`src/rtl/ram_arbiter_pkg.sv`:
```
// Shared types and defaults for the RAM arbiter slice.
package ram_arbiter_pkg;

  // Top-level FSM: sweep the RAM with the clear value, then serve requesters.
  typedef enum logic {
    ST_CLEAR = 1'b0,
    ST_RUN   = 1'b1
  } state_t;

  localparam int DEF_ADDR_WIDTH  = 8;
  localparam int DEF_DATA_WIDTH  = 16;
  localparam int DEF_CLEAR_VALUE = 0;

  // Requester indices inside the two-bit req/gnt vectors.
  localparam int PORT_A = 0;
  localparam int PORT_B = 1;

endpackage

```
`src/rtl/ram_arbiter_rr_arbiter2.sv`:
```
// Two-way round-robin arbiter with a last-grant pointer and an enable gate.
module rr_arbiter2 (
  input  logic       clk,
  input  logic       reset,
  input  logic       en,
  input  logic [1:0] req,
  output logic [1:0] gnt,
  output logic       last_b
);

  logic last_b_q;

  // One-hot grant: a lone requester wins, a tie goes to the port not granted last.
  always_comb begin
    gnt = 2'b00;
    if (en) begin
      unique case (req)
        2'b01:   gnt = 2'b01;
        2'b10:   gnt = 2'b10;
        2'b11:   gnt = last_b_q ? 2'b01 : 2'b10;
        default: gnt = 2'b00;
      endcase
    end
  end

  // Pointer starts at "B granted last" so A wins the first tie; it only moves on a grant.
  always_ff @(posedge clk) begin
    if (reset) begin
      last_b_q <= 1'b1;
    end else if (gnt != 2'b00) begin
      last_b_q <= gnt[1];
    end
  end

  assign last_b = last_b_q;

endmodule

```
`src/rtl/ram_arbiter.sv`:
```
// Shares one single-port RAM (sync write, combinational read) between a CPU
// port (A) and a loader port (B), after an optional clear sweep.
//
// Handshake on each port: the requester raises x_req together with x_we,
// x_addr and x_wdata and holds all of them stable until x_gnt is seen high in
// the same cycle; the access is taken at the clock edge that ends that cycle.
// A granted read returns x_rdata with a one-cycle x_rvalid pulse in the next
// cycle; x_rdata then holds until that port's next granted read.
module ram_arbiter
  import ram_arbiter_pkg::*;
#(
  parameter int                    ADDR_WIDTH     = DEF_ADDR_WIDTH,
  parameter int                    DATA_WIDTH     = DEF_DATA_WIDTH,
  parameter bit                    CLEAR_ON_RESET = 1'b1,
  parameter logic [DATA_WIDTH-1:0] CLEAR_VALUE    = DATA_WIDTH'(DEF_CLEAR_VALUE)
) (
  input  logic                  clk,
  input  logic                  reset,
  input  logic                  a_req,
  input  logic                  a_we,
  input  logic [ADDR_WIDTH-1:0] a_addr,
  input  logic [DATA_WIDTH-1:0] a_wdata,
  output logic                  a_gnt,
  output logic [DATA_WIDTH-1:0] a_rdata,
  output logic                  a_rvalid,
  input  logic                  b_req,
  input  logic                  b_we,
  input  logic [ADDR_WIDTH-1:0] b_addr,
  input  logic [DATA_WIDTH-1:0] b_wdata,
  output logic                  b_gnt,
  output logic [DATA_WIDTH-1:0] b_rdata,
  output logic                  b_rvalid,
  output logic [ADDR_WIDTH-1:0] ram_address,
  output logic [DATA_WIDTH-1:0] ram_in,
  output logic                  ram_load,
  input  logic [DATA_WIDTH-1:0] ram_out,
  output logic                  busy,
  output state_t                dbg_state
);

  localparam logic [ADDR_WIDTH-1:0] CLR_LAST = '1;
  localparam state_t                ST_INIT  = CLEAR_ON_RESET ? ST_CLEAR : ST_RUN;

  state_t                state, state_next;
  logic [ADDR_WIDTH-1:0] clr_cnt, clr_cnt_next;
  logic [1:0]            req, gnt;
  logic                  arb_en;
  logic                  last_b;
  logic                  a_rvalid_q, b_rvalid_q;

  // FSM and sweep counter registers.
  always_ff @(posedge clk) begin
    if (reset) begin
      state   <= ST_INIT;
      clr_cnt <= '0;
    end else begin
      state   <= state_next;
      clr_cnt <= clr_cnt_next;
    end
  end

  // Next state: step through every address once, leave CLEAR after the last word.
  always_comb begin
    state_next   = state;
    clr_cnt_next = clr_cnt;
    unique case (state)
      ST_CLEAR: begin
        clr_cnt_next = clr_cnt + 1'b1;
        if (clr_cnt == CLR_LAST) begin
          state_next = ST_RUN;
        end
      end
      ST_RUN: begin
        state_next = ST_RUN;
      end
      default: begin
        state_next = ST_INIT;
      end
    endcase
  end

  // Grants are withheld while clearing and while reset is held, so nothing
  // is committed in a reset cycle.
  assign arb_en         = (state == ST_RUN) && !reset;
  assign req[PORT_A]    = a_req;
  assign req[PORT_B]    = b_req;

  rr_arbiter2 u_arb (
    .clk    (clk),
    .reset  (reset),
    .en     (arb_en),
    .req    (req),
    .gnt    (gnt),
    .last_b (last_b)
  );

  assign a_gnt = gnt[PORT_A];
  assign b_gnt = gnt[PORT_B];

  // RAM pin mux: sweep writes while clearing, otherwise the granted port; idle drives zeros.
  always_comb begin
    ram_address = '0;
    ram_in      = '0;
    ram_load    = 1'b0;
    if (!reset) begin
      if (state == ST_CLEAR) begin
        ram_address = clr_cnt;
        ram_in      = CLEAR_VALUE;
        ram_load    = 1'b1;
      end else if (a_gnt) begin
        ram_address = a_addr;
        ram_in      = a_wdata;
        ram_load    = a_we;
      end else if (b_gnt) begin
        ram_address = b_addr;
        ram_in      = b_wdata;
        ram_load    = b_we;
      end
    end
  end

  // Read return: capture ram_out at the edge ending a granted read.
  always_ff @(posedge clk) begin
    if (reset) begin
      a_rdata    <= '0;
      b_rdata    <= '0;
      a_rvalid_q <= 1'b0;
      b_rvalid_q <= 1'b0;
    end else begin
      a_rvalid_q <= a_gnt && !a_we;
      b_rvalid_q <= b_gnt && !b_we;
      if (a_gnt && !a_we) begin
        a_rdata <= ram_out;
      end
      if (b_gnt && !b_we) begin
        b_rdata <= ram_out;
      end
    end
  end

  // A reset arriving while a read result is on its way discards it immediately.
  assign a_rvalid  = a_rvalid_q && !reset;
  assign b_rvalid  = b_rvalid_q && !reset;
  assign busy      = (state == ST_CLEAR);
  assign dbg_state = state;

  // The pointer is only observed through arbitration order.
  logic unused_ok;
  assign unused_ok = last_b;

endmodule

```
`config.mk`:
```
export PLATFORM = asap7
export DESIGN_NAME = ram_arbiter
export DESIGN_NICKNAME = d
export VERILOG_FILES = /design/src/rtl/ram_arbiter_pkg.sv /design/src/rtl/ram_arbiter_rr_arbiter2.sv /design/src/rtl/ram_arbiter.sv
export SDC_FILE = /design/constraint.sdc
export NUM_CORES = 1
export LEC_CHECK = 0
export ABC_CLOCK_PERIOD_IN_PS = 470
export BUFFER_PORTS_ARGS = -buffer_cell BUFx4_ASAP7_75t_R
export CAP_MARGIN = 5
export CORE_AREA = 3 3 16.9 10.2
export CORNER = TC
export DETAILED_ROUTE_END_ITERATION = 10
export DIE_AREA = 0 0 19.9 13.2
export REMOVE_ABC_BUFFERS = 1
export SETUP_SLACK_MARGIN = 40.0
export SLEW_MARGIN = 30
export SYNTH_ARGS = -nofsm -noshare
export SYNTH_HDL_FRONTEND = slang
export SYNTH_HIERARCHICAL = 1
export SYNTH_MINIMUM_KEEP_SIZE = 0
export SYNTH_SLANG_ARGS = --single-unit
export TNS_END_PERCENT = 5
```
`constraint.sdc`:
```
# times in ps, capacitances in fF
create_clock -name clk -period 470 [get_ports clk]
set_clock_uncertainty 15 [all_clocks]
set_input_delay 23.5 -clock clk [delete_from_list [all_inputs] [get_ports clk]]
set_output_delay 23.5 -clock clk [all_outputs]
set_load 5 [all_outputs]
```
==> impl_metrics.toml, run 1 <==
[placed_design]
io_buffers = 132
dp_slack_ps = 75.1
dpl.hpwl_um = 938
gp_congestion = 0.533
place_area_um2 = 46.5

[power]
p_clk_frac = 0.317
p_switching_w = 0.0000486
p_comb_frac = 0.132
powerDensity_nw_per_um2 = 4120
seq_power_share = 0.551
total_power_w = 0.000202
ir_worst_vdd_mv = 1.46
switching_share = 0.240
p_leak_nw = 57.2
p_int_w = 0.000154

[setup_path]
crit_fanout = 44
end_kind = "output port"
r2r_slack_ps = 116
crit_arrival_ps = 368
critPathRequiredTime_ps = 432
crit_type = "reg -> out"
start_kind = "flop"

[routing]
route.m3.wl_um = 488
drt_iter0_markers = 71
wl_m2_um = 386
route.detailed.drc = 0
m4_length_um = 129
ant_nets = 0
drt-vias-per-instance = 6.82
wl_per_cell_um = 2.60
vias = 3146
drtPass1Iterations = 4
totalWireLength_um = 1200

[clock_network]
clkTransAtPathRegs_ps = 27
h-tree-depth = 2
cts.sinks = 44
numCtsBuffers = 5
clock_path_buffers = 2
cts_tree = "done"
worstSkewPairLatency_ps = 58
root_buffer = "BUFx4"

[worst_hold_path]
hold_path_class = "in -> reg"

[timing]
hold_violations = 0
rsz0062_at_grt = "no"
finalCriticalPeriod_ps = 407
setup_ws_ps = 63.3
slew_headroom = 0.636
worst_pin_slew_ps = 117
setup_viol = 0
slew_viol_final = 0
period_share = 0.865
clock.fmax_mhz = 2460

[global_routing]
overflow = 0
grt_max_degree = 45
grt_pass1_vias = 3063
track_usage = 0.0531
grt_pass1_wl_um = 1740

[finish]
regArea_um2 = 12.8
final_area_um2 = 49.1
syn_to_final_growth_pct = 48.4
nets = 480
layout-drive-gt1-share = 0.574
filler_cell_count = 480
multi_input_area_um2 = 16.6
diodes = 0

[die]
start_util = 0.354
io_pins = 133
die_y_um = 13.2
core_area_um2 = 93.3
die_w_um = 19.9
die_area_um2 = 263
rows = 25

[logic_synthesis]
syn_avg_cell_area_um2 = 0.123
synth-seq-cells = 44
yosysSeqAreaShare = 0.388
postSynthCellCount = 268
yosys_warnings = 33
yosysUniqueCellTypes = 25
post_synth_instance_area_um2 = 33.1

[flow_run]
maxCapViolations = 0

[run_status]
status = "completed"
-- cells in the mapped netlist --
cell	count	area [um^2]
DFFHQNx1	44	12.8
INVx1	43	1.88
OA211x2	41	4.78
AO21x1	33	2.89
BUFx2	19	1.39
AND2x2	18	1.57
AO22x1	17	2.23
AND3x1	8	0.700
AO221x1	8	1.17
NAND2x1	8	0.700
INVx2	4	0.233
OR4x1	4	0.408
NOR2x1	3	0.262
OR2x2	3	0.262
OR3x1	3	0.262
AOI21x1	2	0.233
XOR2x2	2	0.321
AND2x4	1	0.146
AO21x2	1	0.102
BUFx3	1	0.0875
BUFx4f	1	0.117
BUFx6f	1	0.146
OA21x2	1	0.102
OAI21x1	1	0.117
OR5x1	1	0.117
-- metrics by stage --
step | util | hold slack (ps) | setup TNS [ps] | instances
final | 0.526 | 1.86 | 0 | 461
after global routing | 0.526 | 0.610 | 0 | 461
after CTS | 0.524 | 0.462 | 0 | 459
after detailed placement | 0.498 | 32.8 | 0 | 431
after global placement | 0.498 | 32.1 | 0 | 431
after floorplan | - | 3.21 | -41.6 | 246
-- sequential cells by signal (all words and copies together) (netlist names) --
register	count
a_rdata	16
a_rvalid_q	1
b_rdata	16
b_rvalid_q	1
clr_cnt	8
dbg_state	1
u_arb/last_b	1
-- routing by layer --
layer / track usage / part of all wire
M2: 0.0915 / 0.32
M7: 0 / 0
M6: 0 / 0
M3: 0.0947 / 0.41
M5: 0.0519 / 0.16
M4: 0.0255 / 0.11
-- power by group through the flow --
stage	Combinational (W)	Clock [W]	Sequential, W
after detailed placement	0.0000239	0	0.000116
after global routing	0.0000279	0.0000688	0.000112
final	0.0000267	0.0000641	0.000112
after global placement	0.0000237	0	0.000116
after CTS	0.0000267	0.0000651	0.000112
after floorplan	0.00000546	0	0.000116
-- cell families (layout without fill, tap and decap cells) --
kind of cell    after synthesis  count (layout)  synth area share
simple gates                 49              50             0.134
flops                        44              44             0.388
buf+inv                      69             210             0.116
compound gates              104             105             0.352
xor+xnor                      2               2           0.00970
-- critical path, cell delays in order (launching register included) --
cell and delay, ps:
DFFHQNx1 72, NOR2x2 30, NAND2x1 23, AOI21x1 17, BUFx4 56, AO221x1 38
OA211x2 37, BUFx4 32
-- area by class of cell --
class / count / share of cell area
multi-input combinational: 157 / 0.339
timing repair buffer: 155 / 0.310
sequential: 44 / 0.262
inverter: 47 / 0.0431
tap: 50 / 0.0297
clock buffer: 6 / 0.0128
clock inverter: 2 / 0.00357
-- path summary, 6_finish.rpt --
kind / from / to / cells past startpoint
worst min-delay path: a_we / a_rvalid_q$_SDFF_PP0_ / 3
worst max-delay path: dbg_state$_SDFF_PP0_ / ram_address[5] / 7
worst max register to register: dbg_state$_SDFF_PP0_ / a_rdata[6]$_SDFFE_PP0P_ / 6
worst min register to register: clr_cnt[2]$_SDFFE_PP0N_ / clr_cnt[2]$_SDFFE_PP0N_ / 2
-- what timing repair did --
| item | CTS | global route |
|---|---|---|
| cloned | 1 | 1 |
| hold buffers | 18 | 1 |
| pin swaps | 1 | 1 |
| endpoints found under the setup margin | 25 | 7 |
| setup buffers | 1 | 0 |
| hold endpoints to repair | 34 | 1 |
| gates resized for setup | 1 | 1 |
-- placed cells by master (no fill, tap or decap), types with 8 or more instances in the layout --
| cell type | n |
|---|---|
| AND2x2 | 18 |
| AND3x1 | 8 |
| AO21x1 | 33 |
| AO221x1 | 8 |
| AO22x1 | 17 |
| BUFx2 | 19 |
| BUFx4 | 138 |
| DFFHQNx1 | 44 |
| INVx1 | 43 |
| NAND2x1 | 8 |
| OA211x2 | 42 |
Power figures use the tool's default switching activity.
==> inputs of run 2 (changes only) <==
--- a/config.mk
+++ b/config.mk
@@ -8,16 +8,15 @@
 export ABC_CLOCK_PERIOD_IN_PS = 470
 export BUFFER_PORTS_ARGS = -buffer_cell BUFx4_ASAP7_75t_R
 export CAP_MARGIN = 5
-export CORE_AREA = 3 3 16.9 10.2
+export CORE_AREA = 3 3 16.8 10.2
 export CORNER = TC
+export CTS_CLUSTER_DIAMETER = 8
 export DETAILED_ROUTE_END_ITERATION = 10
-export DIE_AREA = 0 0 19.9 13.2
+export DIE_AREA = 0 0 19.8 13.2
 export REMOVE_ABC_BUFFERS = 1
 export SETUP_SLACK_MARGIN = 40.0
 export SLEW_MARGIN = 30
 export SYNTH_ARGS = -nofsm -noshare
 export SYNTH_HDL_FRONTEND = slang
-export SYNTH_HIERARCHICAL = 1
-export SYNTH_MINIMUM_KEEP_SIZE = 0
 export SYNTH_SLANG_ARGS = --single-unit
 export TNS_END_PERCENT = 5
==> run 2 against run 1 <==
Against the previous run:
- combinational power is 26% higher
- hold slack improved by 2.6 ps
- register-to-register slack improved by 14 ps
- flip-flop and latch count unchanged
- final cell count is 0.43% lower
- critical path depth is 2 lower
- largest cell class is now non-clock buffers
==> impl_metrics.toml, run 2 <==
[clock_network]
clkTransAtPathRegs_ps = 25
cts_tree = "done"
worstSkewPairLatency_ps = 58
h-tree-depth = 2
root_buffer = "BUFx4"
post_cts.repair.setup_buffers = 0
numCtsBuffers = 5
clock_path_buffers = 2
cts.sinks = 44

[logic_synthesis]
ys_async_sr_fraction = 0
synth-seq-cells = 44
yosys.area.top_type = "DFFHQNx1"
synth_common_cells = "DFFHQNx1 (44), INVx1 (44), OA21x2 (32), NOR2x1 (19)"
yosys_warnings = 1
yosysSeqAreaShare = 0.394
post_synth_instance_area_um2 = 32.6
syn_avg_cell_area_um2 = 0.137
synth_flop_cell = "DFFHQNx1"
synth_top_area_share = 0.394
ys_top_cells_by_area = "DFFHQNx1 (39%), AOI221x1 (10%), OA21x2 (10%)"
postSynthCellCount = 238
yosysUniqueCellTypes = 29

[setup_path]
crit_buf_inv = 3
rr_worst_depth = 6
path_cells = "INVx8 > NAND2x2 > NOR3x1 > BUFx3 > BUFx4"
crit_fanout = 26
crit_arrival_ps = 369
crit_end = "b_gnt"
r2r_slack_ps = 130
end_kind = "output port"
startpoint = "dbg_state$_SDFF_PP0_"
regToRegStartpoint = "dbg_state$_SDFF_PP0_"
r2r-end = "b_rdata[1]$_SDFFE_PP0P_"
crit_type = "reg -> out"
cp_top_family = "buffers and inverters"
critical_path.slowest_cell = "DFFHQNx1"
cp_num_cells = 5
critPathRequiredTime_ps = 432
cp_slowest_stage_delay_ps = 101
start_kind = "flop"

[finish]
layout-drive-gt1-share = 0.589
final_core_util = 0.546
final_area_um2 = 50.7
final_common_cell = "BUFx4"
nets = 478
reg.largest.list = "a_rdata: 16 flops, b_rdata: 16 flops, clr_cnt: 8 flops"
fin_cells = 459
diodes = 0
syn_to_final_growth_pct = 55.8
layout_common_cells = "BUFx4 (137), BUFx2 (47), INVx1 (44), DFFHQNx1 (44), OA21x2 (32)"

[die]
die_w_um = 19.8
die_area_um2 = 261
start_util = 0.350
die_y_um = 13.2
core_area_um2 = 92.9
io_pins = 133
rows = 25

[placed_design]
dpl.hpwl_um = 928
gp_congestion = 0.531
place_inst = 404
io_buffers = 132
place_area_um2 = 45.8

[power]
powerDensity_nw_per_um2 = 4920
p_leak_nw = 55.9
total_power_w = 0.000249
ir_worst_vdd_mv = 2.44

[worst_hold_path]
hold_path_class = "in -> reg"
hold_path_depth = 3

[timing]
clock.fmax_mhz = 2450
fin_setup_tns_ps = 0
finalCriticalPeriod_ps = 408
worst_pin_slew_ps = 158
slew_headroom = 0.506
period_share = 0.867
hold_violations = 0
setup_viol = 0
rsz0062_at_grt = "no"
slew_viol_final = 0

[run_status]
status = "completed"

[routing]
drt-vias-per-instance = 6.41
drt_iter0_markers = 38
route.detailed.drc = 0
drtPass1Iterations = 3
totalWireLength_um = 1140
vias = 2942
wl_per_cell_um = 2.48
ant_nets = 0

[global_routing]
track_usage = 0.0515
grt_pass1_vias = 2902
grt_pass1_wl_um = 1660
overflow = 0
grt_max_degree = 27

[flow_run]
maxCapViolations = 0
[run 2: cell types whose count changed after synthesis, sizes merged, moves of 7 or more]
cell	change
NOR2	+16
OA21	+31
AO21	-31
AND2	-14
OA211	-40
AO222	+7
AOI221	+16
[run 2: routing by layer]
layer / GRT usage / routed length [um] / vias to the layer above
M7: 0 / 0 / -
M6: 0 / 0 / 0
M5: 0.0515 / 189 / 2
M4: 0.0303 / 131 / 115
M3: 0.0942 / 478 / 179
M2: 0.0804 / 338 / 1478
M1: - / - / 1168
[run 2: stage by stage]
stage	setup slack [ps]	hold slack [ps]
2_1_floorplan	78.6	3.21
5_1_grt	43.7	3.98
6_report	62.4	4.51
4_1_cts	57.9	3.19
3_3_place_gp	129	46.2
3_5_place_dp	125	45.8
[run 2: final cells by class]
type / count / area, um^2
fillers: 503 / 42.2
multi-input cells: 129 / 15.6
well taps: 50 / 1.46
flip-flops and latches: 44 / 12.8
repair buffers: 182 / 17.2
inverters: 46 / 2.16
clock buffers: 8 / 1.50
[run 2: cell families after synthesis]
family,synth area share
xor+xnor,0.00985
simple gates,0.139
buf+inv,0.127
flops,0.394
compound gates,0.330
[run 2: where the power goes]
group	internal, W	leakage, nW	total [W]	switching (W)
Sequential	0.000111	9.63	0.000111	0.000000803
Clock	0.0000654	2.17	0.000104	0.0000390
Combinational	0.0000219	44.1	0.0000336	0.0000117
Total	0.000198	55.9	0.000249	0.0000515
[run 2: how the worst min path moves through the flow]
stage	from	to
after detailed placement	b_rdata[7]$_SDFFE_PP0P_	b_rdata[7]$_SDFFE_PP0P_
after global placement	b_rdata[14]$_SDFFE_PP0P_	b_rdata[14]$_SDFFE_PP0P_
after CTS	reset	dbg_state$_SDFF_PP0_
final	reset	dbg_state$_SDFF_PP0_
after global routing	reset	dbg_state$_SDFF_PP0_
after floorplan	reset	dbg_state$_SDFF_PP0_
[run 2: worst register-to-register path, stage by stage, from the launching register on]
cell and delay, ps:
DFFHQNx1 101, INVx8 21, NAND2x2 19, NOR3x1 62, BUFx3 62, AOI221x1 28, BUFx2 24
[run 2: what timing repair did]
item                                   CTS  global route
hold buffers                            47             0
endpoints found under the hold margin   34             0
resized for setup                        0             0
==> inputs of run 3 (changes only) <==
--- a/config.mk
+++ b/config.mk
@@ -13,7 +13,6 @@
 export CTS_CLUSTER_DIAMETER = 8
 export DETAILED_ROUTE_END_ITERATION = 10
 export DIE_AREA = 0 0 19.8 13.2
-export REMOVE_ABC_BUFFERS = 1
 export SETUP_SLACK_MARGIN = 40.0
 export SLEW_MARGIN = 30
 export SYNTH_ARGS = -nofsm -noshare
==> run 3 against run 2 <==
Against the previous run:
- critical path depth grew 1
- combinational power is 1% lower
- sequential power barely moved
- flip-flop and latch count is the same
- sequential share of layout area grew 0.45 points
==> impl_metrics.toml, run 3 (synthesis results as in run 2) <==
[routing]
drt_iter0_markers = 78
route.detailed.drc = 0
drtPass1Iterations = 4
totalWireLength_um = 1160
drt-vias-per-instance = 6.44
vias = 2941
wl_per_cell_um = 2.53
m4_length_um = 177
wl_m2_um = 384
route.m3.wl_um = 456
ant_nets = 0

[timing]
clock.fmax_mhz = 2490
period_share = 0.853
finalCriticalPeriod_ps = 401
setup_viol = 0
slew_viol_final = 0
worst_pin_slew_ps = 160
slew_headroom = 0.500
fin_setup_tns_ps = 0
rsz0062_at_grt = "no"
hold_violations = 0

[die]
core_area_um2 = 92.9
rows = 25
io_pins = 133
die_area_um2 = 261
die_w_um = 19.8
start_util = 0.350
die_y_um = 13.2

[finish]
layout_common_cells = "BUFx4 (137), BUFx2 (45), INVx1 (44)"
layout-drive-gt1-share = 0.590
reg.largest.list = "a_rdata: 16 flops, b_rdata: 16 flops, clr_cnt: 8 flops"
final_core_util = 0.537
regArea_um2 = 12.8
final_common_cell = "BUFx4"
syn_to_final_growth_pct = 53.2
filler_cell_count = 485
multi_input_area_um2 = 15.6
nets = 476
final_area_um2 = 49.9
diodes = 0

[clock_network]
numCtsBuffers = 5
post_cts.repair.setup_buffers = 0
clkTransAtPathRegs_ps = 25
cts.sinks = 44
worstSkewPairLatency_ps = 57
clock_path_buffers = 2
h-tree-depth = 2
root_buffer = "BUFx4"
cts_tree = "done"

[power]
switching_share = 0.243
p_clk_frac = 0.306
ir_worst_vdd_mv = 1.46
p_comb_frac = 0.159
powerDensity_nw_per_um2 = 4180
p_leak_nw = 54.5
p_switching_w = 0.0000507
seq_power_share = 0.535
total_power_w = 0.000208
p_int_w = 0.000158

[placed_design]
io_buffers = 132
gp_congestion = 0.526
dpl.hpwl_um = 954
place_area_um2 = 45.8

[setup_path]
crit_type = "reg -> out"
cp_top_family = "buffers and inverters"
crit_arrival_ps = 362
crit_fanout = 20
critPathRequiredTime_ps = 432
start_kind = "flop"
end_kind = "output port"
cp_slowest_stage_delay_ps = 92
path_cells = "INVx8 > NAND2x2 > NOR3x1 > BUFx3 > AO22x1 > BUFx4"
crit_buf_inv = 3
critical_path.slowest_cell = "DFFHQNx2"

[global_routing]
grt_pass1_vias = 2803
overflow = 0
grt_pass1_wl_um = 1670
grt_max_degree = 27
track_usage = 0.0519

[run_status]
status = "completed"

[worst_hold_path]
hold_path_class = "in -> reg"

[flow_run]
maxCapViolations = 0

[logic_synthesis]
synth_fp_nets = 308
## run 3: cell types whose count changed in the layout (fill, tap and decap cells not counted)
cell | previous run | this run
INVx3 | 0 | 1
DFFHQNx2 | 0 | 1
INVx5 | 0 | 1
BUFx24 | 2 | 0
BUFx2 | 47 | 45
DFFHQNx1 | 44 | 43
## run 3: layer usage
layer,vias up,GRT usage,share of wire
M1,1164,-,-
M2,1481,0.0967,0.33
M3,205,0.0874,0.39
M4,89,0.0364,0.15
M5,2,0.0375,0.12
M6,0,0,0
M7,-,0,0
## run 3: final cells by class
class	instances	area share
clock buffer	6	0.0126
clock inverter	2	0.00351
inverter	46	0.0433
multi-input combinational	129	0.313
sequential	44	0.258
tap	50	0.0292
timing repair buffer	180	0.341
## run 3: repair_timing
item,in CTS,in global routing
hold endpoints to repair,34,0
endpoints found under the setup margin,0,6
hold buffers,45,0
resized for setup,0,1
## run 3: power by group through the flow
stage	Clock (W)	Combinational, W	Sequential (W)
after floorplan	0	0.0000115	0.000116
after global placement	0	0.0000293	0.000116
after detailed placement	0	0.0000294	0.000116
after CTS	0.0000649	0.0000334	0.000111
after global routing	0.0000677	0.0000346	0.000111
final	0.0000638	0.0000332	0.000111
## run 3: path summary, 6_finish.rpt
| path | startpoint | to | slack (ps) | cells after the start |
|---|---|---|---|---|
| worst max register to register | dbg_state$_SDFF_PP0_ | a_rdata[1]$_SDFFE_PP0P_ | 160 | 3 |
| worst max-delay path | dbg_state$_SDFF_PP0_ | ram_in[4] | 69 | 6 |
| worst min register to register | a_rdata[15]$_SDFFE_PP0P_ | a_rdata[15]$_SDFFE_PP0P_ | 52 | 2 |
| worst min-delay path | reset | dbg_state$_SDFF_PP0_ | 2 | 3 |
## run 3: through the flow
| step | cells | setup slack (ps) | hold slack [ps] |
|---|---|---|---|
| 6_report | 457 | 69.0 | 2.23 |
| 5_1_grt | 457 | 54.1 | 1.09 |
| 4_1_cts | 457 | 48.9 | 2.39 |
| 3_5_place_dp | 404 | 117 | 45.7 |
| 3_3_place_gp | 404 | 125 | 46.3 |
| 2_1_floorplan | 238 | 183 | 21.5 |
## run 3: worst register-to-register path, delay by kind of cell (launching register included)
kind | cells | stage delay, ps
compound gates | 1 | 34
buf+inv | 1 | 55
flops | 1 | 92
simple gates | 1 | 103
